--- src/rtl/pc_gen.sv ---
// pc_gen: fetch program-counter generator (trap > redirect > stall > RAS pop > PC+4).
// Optional call/return stack is built when PC_GEN_RAS_EN is defined.
module pc_gen #(
  parameter int XLEN = 32,
  parameter logic [XLEN-1:0] RESET_VECTOR = '0,
  parameter int RAS_DEPTH = 4
) (
  input  logic                         clock,
  input  logic                         resetActiveLow,
  input  logic                         enable,
  input  logic                         trapValid,
  input  logic [XLEN-1:0]              trapVector,
  input  logic                         redirectValid,
  input  logic [XLEN-1:0]              redirectTarget,
  input  logic                         predCall,
  input  logic                         predReturn,
  output logic [XLEN-1:0]              programCounter,
  output logic                         misaligned,
  output logic [$clog2(RAS_DEPTH):0]   rasCount
);
  localparam int PW = $clog2(RAS_DEPTH);
  logic [XLEN-1:0] seq_pc, ras_top, target;
  logic pop;
  assign seq_pc = programCounter + XLEN'(4);
  assign target = trapValid ? trapVector : redirectTarget;
`ifdef PC_GEN_RAS_EN
  logic [XLEN-1:0] stack [RAS_DEPTH];
  logic [PW-1:0] ptr, ptr_nx;
  logic push;
  assign pop = enable && predReturn && rasCount != '0;
  assign push = enable && predCall;
  assign ptr_nx = ptr + PW'(1);
  assign ras_top = stack[ptr];
  // ptr addresses the top entry; a push into a full stack lands on the oldest slot
  always_ff @(posedge clock or negedge resetActiveLow)
    if (!resetActiveLow) begin
      ptr <= '0;
      rasCount <= '0;
      for (int i = 0; i < RAS_DEPTH; i++) stack[i] <= '0;
    end else if (trapValid) begin
      ptr <= '0;
      rasCount <= '0;
    end else if (!redirectValid) begin
      if (push && pop) stack[ptr] <= seq_pc;
      else if (pop) begin
        ptr <= ptr - PW'(1);
        rasCount <= rasCount - 1'b1;
      end else if (push) begin
        ptr <= ptr_nx;
        stack[ptr_nx] <= seq_pc;
        rasCount <= (rasCount == (PW+1)'(RAS_DEPTH)) ? rasCount : rasCount + 1'b1;
      end
    end
`else
  logic unused_pred;
  assign unused_pred = predCall ^ predReturn;
  assign pop = 1'b0;
  assign ras_top = '0;
  assign rasCount = '0;
`endif
  always_ff @(posedge clock or negedge resetActiveLow)
    if (!resetActiveLow) begin
      programCounter <= RESET_VECTOR;
      misaligned <= 1'b0;
    end else if (trapValid || redirectValid) begin
      programCounter <= {target[XLEN-1:2], 2'b00};
      misaligned <= |target[1:0];
    end else if (enable) begin
      programCounter <= pop ? ras_top : seq_pc;
      misaligned <= 1'b0;
    end
endmodule

--- config.mk ---
export PLATFORM = ihp-sg13g2
export DESIGN_NAME = pc_gen
export DESIGN_NICKNAME = d
export VERILOG_FILES = /design/src/rtl/pc_gen.sv
export SDC_FILE = /design/constraint.sdc
export NUM_CORES = 1
export LEC_CHECK = 0
export BUFFER_PORTS_ARGS = -buffer_cell sg13g2_buf_2
export CAP_MARGIN = 20
export CORE_MARGIN = 20
export CORE_UTILIZATION = 50
export DETAILED_ROUTE_END_ITERATION = 16
export PLACE_DENSITY = 0.86
export SLEW_MARGIN = 20
export SYNTH_ARGS = -nofsm -noshare
export SYNTH_HDL_FRONTEND = slang
export SYNTH_SLANG_ARGS = --single-unit
--- constraint.sdc ---
create_clock -name clock -period 1.5 [get_ports clock]
set_input_delay 0 -clock clock [delete_from_list [all_inputs] [get_ports clock]]
set_output_delay 0 -clock clock [all_outputs]
set_load 0.005 [all_outputs]
==> results.toml, run 1 <==
[critical_path]
crit_buf_inv = 1
critPathLaunchType = "flop"
reg2reg_depth = 6
critPathMaxStageDelay_ns = 0.29
cp.arrival_ns = 1.48
crit_required_ns = 1.59
cp_max_fo = 7
cp_cell_sequence = "nand3_1, nor4_2, buf_1, nand2_1, a21o_1, a22oi_1"
cp_slowest_cell = "nor4_2"
critical_path.top_delay_family = "simple AND/OR/NAND/NOR gates"
cp_num_cells = 6
endpoint_kind = "flop"
path_class = "reg2reg"

[cts]
clk_path_buf_depth = 2
cts_sinks = 31
cts_tree = "done"
cts_resized = 0
clk_latency_ns = 0.22
htree_num_levels = 3
cts_setup_buffers = 0
root_buffer = "buf_4"
cts_buffers = 9
clkTransAtPathRegs_ns = 0.04

[layout]
utilization_pct = 69.57
fillCellCount = 383
diodes = 0
drive_above_1_share_pct = 28.05
nets = 482
syn2layout_area_growth_pct = 29.65
layout.cells.non_filler = 410

[routing]
dr.pass1.iters = 5
drc = 0
wl_mm = 11.14
avgRoutedWirePerCell_um = 27.18
drt-initial-drc-count = 174
avgViaCountPerCell = 6.315
via_count = 2589
ant_nets = 0

[pwr]
p_comb_share_pct = 17.4
p_sw_share_pct = 21.63
ir_worst_vdd_mv = 6.468
power.share.clock_pct = 20.2
power.net_switching_w = 0.0004490
powerDensity_nw_per_um2 = 406.3
p_int_w = 0.001627
p_seq_share_pct = 62.4
p_leak_nw = 167.3

[place]
hpwlAfterDp_mm = 9.225
place_congestion = 0.5645
port_buffers = 99
dp_cells = 397

[timing]
grt_setup_unrepaired = "false"
worst_slew_pin_slew_ns = 0.2952
drv_fanout = 0
fin_crit_sh_pct = 92.88
slew_viol_final = 0
layout_min_cycle_time_ns = 1.393
finalSetupTns_ns = 0
final-setup-viol-count = 0
skew_ns = 0.004820
max_freq_mhz = 717.8
finalHoldViolCount = 0
maxSlewHeadroom_pct = 88.23

[min_path]
worstHoldPathType = "in2reg"
min_path_cells = 3

[floorplanning]
rows = 22
dieHeight_um = 128.8
core_um2 = 7345
n_tap_cell = 0
io_pins = 107
die_x_um = 128.8
dieArea_um2 = 16580
start_util_pct = 53.66

[global_routing]
grt_pass1_vias = 2500
grt_max_degree = 9
grt_pass1_wl_mm = 16.58
grt_usage_pct = 9.082
grt_antenna_before_repair = 0
grt-ovfl-total = 0

[synth]
yosys.area.top_type = "dfrbpq_1"
ys_types = 27
synth-main-ff-cell = "dfrbpq_1"
syn_inst = 282
yosys-top-cells-count = "a22oi_1 (40), dfrbpq_1 (31), nand2_1 (29), o21ai_1 (29), a21oi_1 (28)"
synth_top_area_share_pct = 38.55
syn_area_per_cell_um2 = 13.97
ys_ff_latch = 31
synth_area_leaders = "dfrbpq_1 (39%), a22oi_1 (11%), o21ai_1 (6.7%)"
ys_warn_count = 1
yosysMostFrequentCell = "a22oi_1"
seq_area_frac_synth_pct = 38.55
synth_area_um2 = 3941

[outcome]
status = "completed"

[run]
max_cap_violations = 0
## power groups by stage
stage	registers [W]	logic [W]	clock network [W]
finish	0.00129	0.000362	0.000420
global route	0.00130	0.000398	0.000464
CTS	0.00129	0.000361	0.000429
detailed placement	0.00130	0.000355	0
global placement	0.00130	0.000339	0
floorplan	0.00129	0.000157	0
## cell families (layout without fill, tap and decap cells)
kind of cell           Yosys count  count (layout)  share of synthesized area, %
AO/OA/AOI/OAI                  117             117                         30.73
XOR/XNOR                         1               1                        0.3685
buffers and inverters           41             165                         7.507
flip-flops                      31              31                         38.55
multiplexers                     5               5                         2.303
other                            1               5                        0.1842
AND/OR/NAND/NOR                 86              86                         20.36
## worst reg2reg max path: cells and delay by family, from the launching register on
kind,cells,stage delay (ns)
and+or+nand+nor,3,0.62
DFF,1,0.24
AOI/OAI and AO/OA,2,0.21
buffers and inverters,1,0.20
## per-stage QoR
stage | cell area (um2) | worst slack (ns) | total power (W) | hold WS, ns
floorplan | 3970 | 0.2616 | 0.001450 | 0.09701
global placement | 4924 | 0.1967 | 0.001639 | 0.1734
detailed placement | 4924 | 0.1354 | 0.001659 | 0.1726
CTS | 5109 | 0.1177 | 0.002084 | 0.008521
global route | 5109 | 0.01162 | 0.002164 | 0.002771
finish | 5109 | 0.1068 | 0.002076 | 0.01173
## what timing repair did
action,4_1_cts,5_1_grt
hold buffers,3,0
endpoints found under the setup margin,0,0
endpoints found under the hold margin,2,0
## routing by layer
| layer | GRT usage (%) | routed length, um | up-vias |
|---|---|---|---|
| Metal5 | 0 | 0 | - |
| Metal4 | 0.02874 | 535 | 0 |
| Metal3 | 13.74 | 4749 | 123 |
| Metal2 | 23.77 | 5859 | 1146 |
| Metal1 | - | - | 1320 |
## path summary, 6_finish.rpt
path | from | to | slack [ns]
worst min-delay path | redirectTarget[2] | programCounter[2] | 0.01
max in group asynchronous | resetActiveLow | programCounter[31] | 0.97
worst min register to register | programCounter[9] | programCounter[9] | 0.30
min in group asynchronous | resetActiveLow | misaligned | 0.02
worst max-delay path | programCounter[11] | programCounter[17] | 0.11
worst max register to register | programCounter[11] | programCounter[17] | 0.11
## final cells by class
type	count	area, um2	share of cell area (%)
clock buffer	9	130.6	2.557
clock inverter	1	5.443	0.1065
timing repair buffer	135	1190	23.30
multi-input combinational	209	2119	41.48
tie	5	36.29	0.7102
inverter	20	108.9	2.131
sequential	31	1519	29.72
## state kept, by name (all words and copies together) (netlist names)
signal and count:
programCounter 30, misaligned 1
## cell usage in the layout (no fill, tap or decap), types with 5 or more instances in the layout
cell type / n
a21o_1: 17
a21oi_1: 28
a22oi_1: 40
buf_1: 31
buf_2: 101
buf_4: 9
dfrbpq_1: 31
inv_1: 21
mux2_1: 5
nand2_1: 29
nand2b_1: 6
nand3_1: 13
nand4_1: 9
nor2_1: 11
o21ai_1: 29
tielo: 5
Power figures use the tool's default switching activity.
==> run 2: changes to the inputs <==
ABC_AREA = 1   (was not set)
CORE_UTILIZATION = 48   (was 50)
PLACE_DENSITY = 0.84   (was 0.86)
==> results.toml, run 2 <==
[floorplanning]
io_pins = 107
dieHeight_um = 126.9
die_x_um = 126.9
n_tap_cell = 0
core_um2 = 7185
dieArea_um2 = 16100
start_util_pct = 50.45
rows = 22

[routing]
wl_mm = 12.34
avgRoutedWirePerCell_um = 26.42
drt-initial-drc-count = 223
metal3WireLength_mm = 4.745
ant_nets = 0
dr.pass1.iters = 4
drc = 0
avgViaCountPerCell = 5.974
via_count = 2790
wl_metal4_mm = 1.032
wl_metal2_mm = 6.551

[critical_path]
cp_max_fo = 4
critPathLaunchType = "flop"
cp.arrival_ns = 2.45
endpoint_kind = "flop"
critical_path.startpoint = "programCounter[2]"
path_class = "reg2reg"
crit_required_ns = 1.61
r2r-start = "programCounter[2]"

[min_path]
worstHoldStart = "redirectTarget[6]"
worstHoldPathType = "in2reg"

[timing]
worst_slew_pin_slew_ns = 0.2331
fin_crit_sh_pct = 155.8
slew_viol_final = 0
drv_fanout = 0
setup_ws_ns = -0.8370
layout_min_cycle_time_ns = 2.337
maxSlewHeadroom_pct = 90.70
grt_setup_unrepaired = "true"
max_freq_mhz = 427.9
finalHoldViolCount = 0
skew_ns = 0.01058
final-setup-viol-count = 18

[layout]
syn2layout_area_growth_pct = 53.45
largest_register_ffs = 30
nets = 533
final_cell_mix = "buf_1 (106), buf_2 (102), inv_1 (38)"
reg.largest.list = "programCounter (30), misaligned (1)"
finalInstanceArea_um2 = 5563
top_register = "programCounter"
layout.cells.non_filler = 467
drive_above_1_share_pct = 32.98
diodes = 0
utilization_pct = 77.42
regArea_um2 = 1526
fillCellCount = 319
multi_input_area_um2 = 1760
final_common_cell = "buf_1"

[pwr]
p_sw_share_pct = 23.43
p_seq_share_pct = 57.1
p_int_w = 0.001705
p_comb_share_pct = 20.8
power.share.clock_pct = 22.1
powerDensity_nw_per_um2 = 400.3
p_leak_nw = 140.8
power.net_switching_w = 0.0005218
ir_worst_vdd_mv = 3.918

[global_routing]
grt_max_degree = 9
grt-ovfl-total = 0
grt_antenna_before_repair = 0
grt_pass1_vias = 2963
grt_usage_pct = 11.27
grt_pass1_wl_mm = 19.81

[cts]
clkTransAtPathRegs_ns = 0.05
clk_latency_ns = 0.23
htree_num_levels = 3
cts_buffers = 9
cts_tree = "done"
root_buffer = "buf_4"
clk_path_buf_depth = 2
cts_sinks = 31

[place]
port_buffers = 99
place_ws_ns = -0.6620
dp_cells = 414
hpwlAfterDp_mm = 8.620
dpl_cell_area_um2 = 4932
place_congestion = 0.5601

[synth]
synth_area_leaders = "dfrbpq_1 (42%), a221oi_1 (12%), a22oi_1 (8.7%)"
yosys-top-cells-count = "inv_1 (42), nand2_1 (38), nand3_1 (33)"
seq_area_frac_synth_pct = 41.90
syn_inst = 257
ys_warn_count = 1
yosys.area.top_type = "dfrbpq_1"
syn_area_per_cell_um2 = 14.11
ys_ff_latch = 31
yosysMostFrequentCell = "inv_1"
synth_top_area_share_pct = 41.90
ys_types = 19
synth-main-ff-cell = "dfrbpq_1"
synth_area_um2 = 3625

[outcome]
status = "finished, violations left"
violations = "negative setup slack"

[run]
max_cap_violations = 0
## run 2: routing by layer
layer / share of wire (%) / track usage (%)
Metal2: 53 / 31.42
Metal3: 38 / 14.47
Metal4: 8.4 / 1.602
Metal5: 0.073 / 0
## run 2: worst paths after layout
kind | end | slack [ns] | cells after the start
max | programCounter[31] | -0.84 | 16
min | programCounter[6] | 0.01 | 3
max reg2reg | programCounter[31] | -0.84 | 16
min reg2reg | misaligned | 0.33 | 2
max in group asynchronous | programCounter[20] | 0.69 | 4
min in group asynchronous | programCounter[25] | 0.34 | 2
## run 2: layout make-up
class                           instances  area share [%]
Timing Repair Buffer                  211           32.58
Multi-Input combinational cell        161           31.64
Sequential cell                        31           27.43
Inverter                               43           4.468
Clock buffer                           15           3.131
Tie cell                                5          0.6523
Clock inverter                          1         0.09785
## run 2: worst max-delay path, cell delays in order (launching register included)
cell      delay, ns
dfrbpq_2       0.21
nand3_1        0.14
nor3_2         0.16
nand4_1        0.21
nor3_2         0.14
buf_1          0.11
nand4_1        0.14
nor3_2         0.11
nand4_1        0.17
nor3_2         0.12
nand4_1        0.16
nor3_2         0.14
nand4_1        0.17
nand2_1        0.08
nand2_2        0.06
nand2_2        0.04
a21oi_2        0.06
## run 2: stage by stage
stage | TNS [ns] | power, W | hold slack [ns]
2_1_floorplan | -3.469 | 0.001445 | 0.09701
3_3_place_gp | -4.492 | 0.001665 | 0.1965
3_5_place_dp | -5.382 | 0.001678 | 0.2095
4_1_cts | -7.854 | 0.002183 | 0.001339
5_1_grt | -11.37 | 0.002320 | 0.001983
6_report | -8.935 | 0.002227 | 0.01020
## run 2: power groups by stage
| stage | Sequential (W) | Clock [W] | Combinational (W) |
|---|---|---|---|
| 2_1_floorplan | 0.00127 | 0 | 0.000173 |
| 3_3_place_gp | 0.00127 | 0 | 0.000395 |
| 4_1_cts | 0.00126 | 0.000492 | 0.000427 |
| 3_5_place_dp | 0.00127 | 0 | 0.000405 |
| 5_1_grt | 0.00128 | 0.000532 | 0.000508 |
| 6_report | 0.00127 | 0.000491 | 0.000464 |
## run 2: timing repair
action | in CTS | in global routing
pin swaps | 11 | 30
hold buffers | 7 | 0
endpoints found under the hold margin | 5 | 0
setup buffers | 68 | 18
endpoints found under the setup margin | 13 | 22
gates resized for setup | 15 | 20
## run 2: logic make-up (layout without fill, tap and decap cells)
group,after synthesis,count (layout),share of synthesized area [%]
other,1,5,0.2003
AO/OA/AOI/OAI,63,63,21.70
flip-flops,31,31,41.90
AND/OR/NAND/NOR,98,98,25.03
buffers and inverters,64,270,11.16
==> run 3: changes to the inputs <==
CORE_MARGIN = not set   (was 20)
==> results.toml, run 3 (synthesized netlist as in run 2, its figures left out) <==
[outcome]
status = "finished, violations left"
violations = "negative setup slack"

[global_routing]
grt_pass1_vias = 3213
grt_pass1_wl_mm = 21.79
grt_usage_pct = 13.56
grt_max_degree = 9
grt_antenna_before_repair = 0
grt-ovfl-total = 0

[timing]
grt_setup_unrepaired = "true"
fin_crit_sh_pct = 160.7
final-setup-viol-count = 17
skew_ns = 0.01428
finalSetupTns_ns = -9.394
maxSlewHeadroom_pct = 89.38
worst_slew_pin_slew_ns = 0.2663
max_freq_mhz = 414.8
slew_viol_final = 0
finalHoldViolCount = 0
setup_ws_ns = -0.9109
layout_min_cycle_time_ns = 2.411
drv_fanout = 0

[layout]
final_cell_mix = "buf_2 (107), buf_1 (102), inv_1 (38)"
largest_register_ffs = 30
drive_above_1_share_pct = 32.83
reg.largest.list = "programCounter (30), misaligned (1)"
fillCellCount = 286
regArea_um2 = 1526
nets = 529
top_register = "programCounter"
syn2layout_area_growth_pct = 50.75
layout.cells.non_filler = 463
final_common_cell = "buf_2"
diodes = 0
multi_input_area_um2 = 1738

[pwr]
p_seq_share_pct = 56.9
ir_worst_vdd_mv = 6.903
p_leak_nw = 154.0
power.net_switching_w = 0.0005501
powerDensity_nw_per_um2 = 410.5
power_w = 0.002243
power.share.clock_pct = 22.4
p_comb_share_pct = 20.7
p_sw_share_pct = 24.53
p_int_w = 0.001693

[critical_path]
endpoint_kind = "flop"
cp_max_fo = 3
critPathLaunchType = "flop"
cpMostUsedCell = "nor3_2"
reg2reg_depth = 18
critical_path.top_delay_family = "simple AND/OR/NAND/NOR gates"
path_class = "reg2reg"
r2r_end = "programCounter[30]"
cp_slowest_cell = "dfrbpq_2"
ff2ff_setup_slack_ns = -0.91
cp_cell_sequence = "nand2_2, nor3_2, nand4_1, nor3_2, nand4_1, buf_1, nor3_2, buf_1, nand4_1, nor3_2, nand3_1, nor3_2, nand3_1, nor3_2, inv_1, nand2_1, nand3_1, a22oi_1"
r2r-start = "programCounter[3]"
critPathMaxStageDelay_ns = 0.20
cp.arrival_ns = 2.51
crit_required_ns = 1.60
crit_buf_inv = 3

[floorplanning]
start_util_pct = 50.45
io_pins = 107
die_x_um = 121.9
dieArea_um2 = 14860
dieHeight_um = 121.9
rows = 22
core_um2 = 7185
n_tap_cell = 0

[routing]
avgRoutedWirePerCell_um = 30.12
avgViaCountPerCell = 6.648
dr.pass1.iters = 5
wl_mm = 13.95
drc = 0
drt-initial-drc-count = 249
via_count = 3078
ant_nets = 0

[min_path]
worstHoldPathType = "in2async"

[place]
hpwlAfterDp_mm = 8.369
port_buffers = 99
dp_cells = 408
place_congestion = 0.5399

[cts]
cts_buffers = 9
clkTransAtPathRegs_ns = 0.05
clk_latency_ns = 0.24
cts_tree = "done"
cts_sinks = 31
root_buffer = "buf_4"
clk_path_buf_depth = 2
htree_num_levels = 3

[run]
max_cap_violations = 0
run 3: changes by cell type in the layout (fill, tap and decap cells not counted), sizes merged:
cell         change
dlygate4sd3      -4
run 3: final cells by class:
type | count | area share [%]
Tie cell | 5 | 0.6640
Timing Repair Buffer | 207 | 31.84
Clock inverter | 1 | 0.09960
Multi-Input combinational cell | 161 | 31.81
Sequential cell | 31 | 27.92
Clock buffer | 15 | 3.187
Inverter | 43 | 4.482
run 3: metrics by stage:
| stage | utilization (%) | hold WS, ns | area, um2 | setup slack [ns] |
|---|---|---|---|---|
| floorplan | - | 0.09701 | 3658 | -0.5279 |
| global placement | 68.03 | 0.1960 | 4888 | -0.4601 |
| detailed placement | 68.03 | 0.2082 | 4888 | -0.5534 |
| CTS | 80.88 | 0.003032 | 5812 | -0.5138 |
| global route | 76.06 | 0.006392 | 5465 | -1.054 |
| finish | 76.06 | 0.004178 | 5465 | -0.9109 |
run 3: layer usage:
layer	part of all wire, %	track usage (%)	wire length, um	vias to the layer above
Metal1	-	-	-	1368
Metal2	47	35.21	6533	1417
Metal3	37	17.21	5151	293
Metal4	16	4.598	2262	0
Metal5	0	0	0	-
run 3: how the worst max path moves through the flow:
stage | startpoint | end | slack, ns | cells after the start
global placement | programCounter[3] | programCounter[31] | -0.46 | 16
floorplan | programCounter[3] | programCounter[31] | -0.53 | 15
finish | programCounter[3] | programCounter[30] | -0.91 | 18
global route | programCounter[3] | programCounter[30] | -1.05 | 18
detailed placement | programCounter[2] | programCounter[31] | -0.55 | 16
CTS | programCounter[2] | programCounter[31] | -0.51 | 16
run 3: what timing repair did:
action / 4_1_cts / 5_1_grt
hold endpoints to repair: 1 / 0
hold buffers: 3 / 0
pin swaps: 7 / 17
resized for setup: 14 / 17
setup buffers: 92 / 21
setup endpoints to repair: 13 / 23
run 3: power by group through the flow:
stage / clock [W] / combinational (W) / sequential (W)
after floorplan: 0 / 0.000173 / 0.00127
after global placement: 0 / 0.000387 / 0.00127
after detailed placement: 0 / 0.000399 / 0.00127
after CTS: 0.000484 / 0.000420 / 0.00127
after global routing: 0.000539 / 0.000508 / 0.00128
final: 0.000502 / 0.000464 / 0.00128
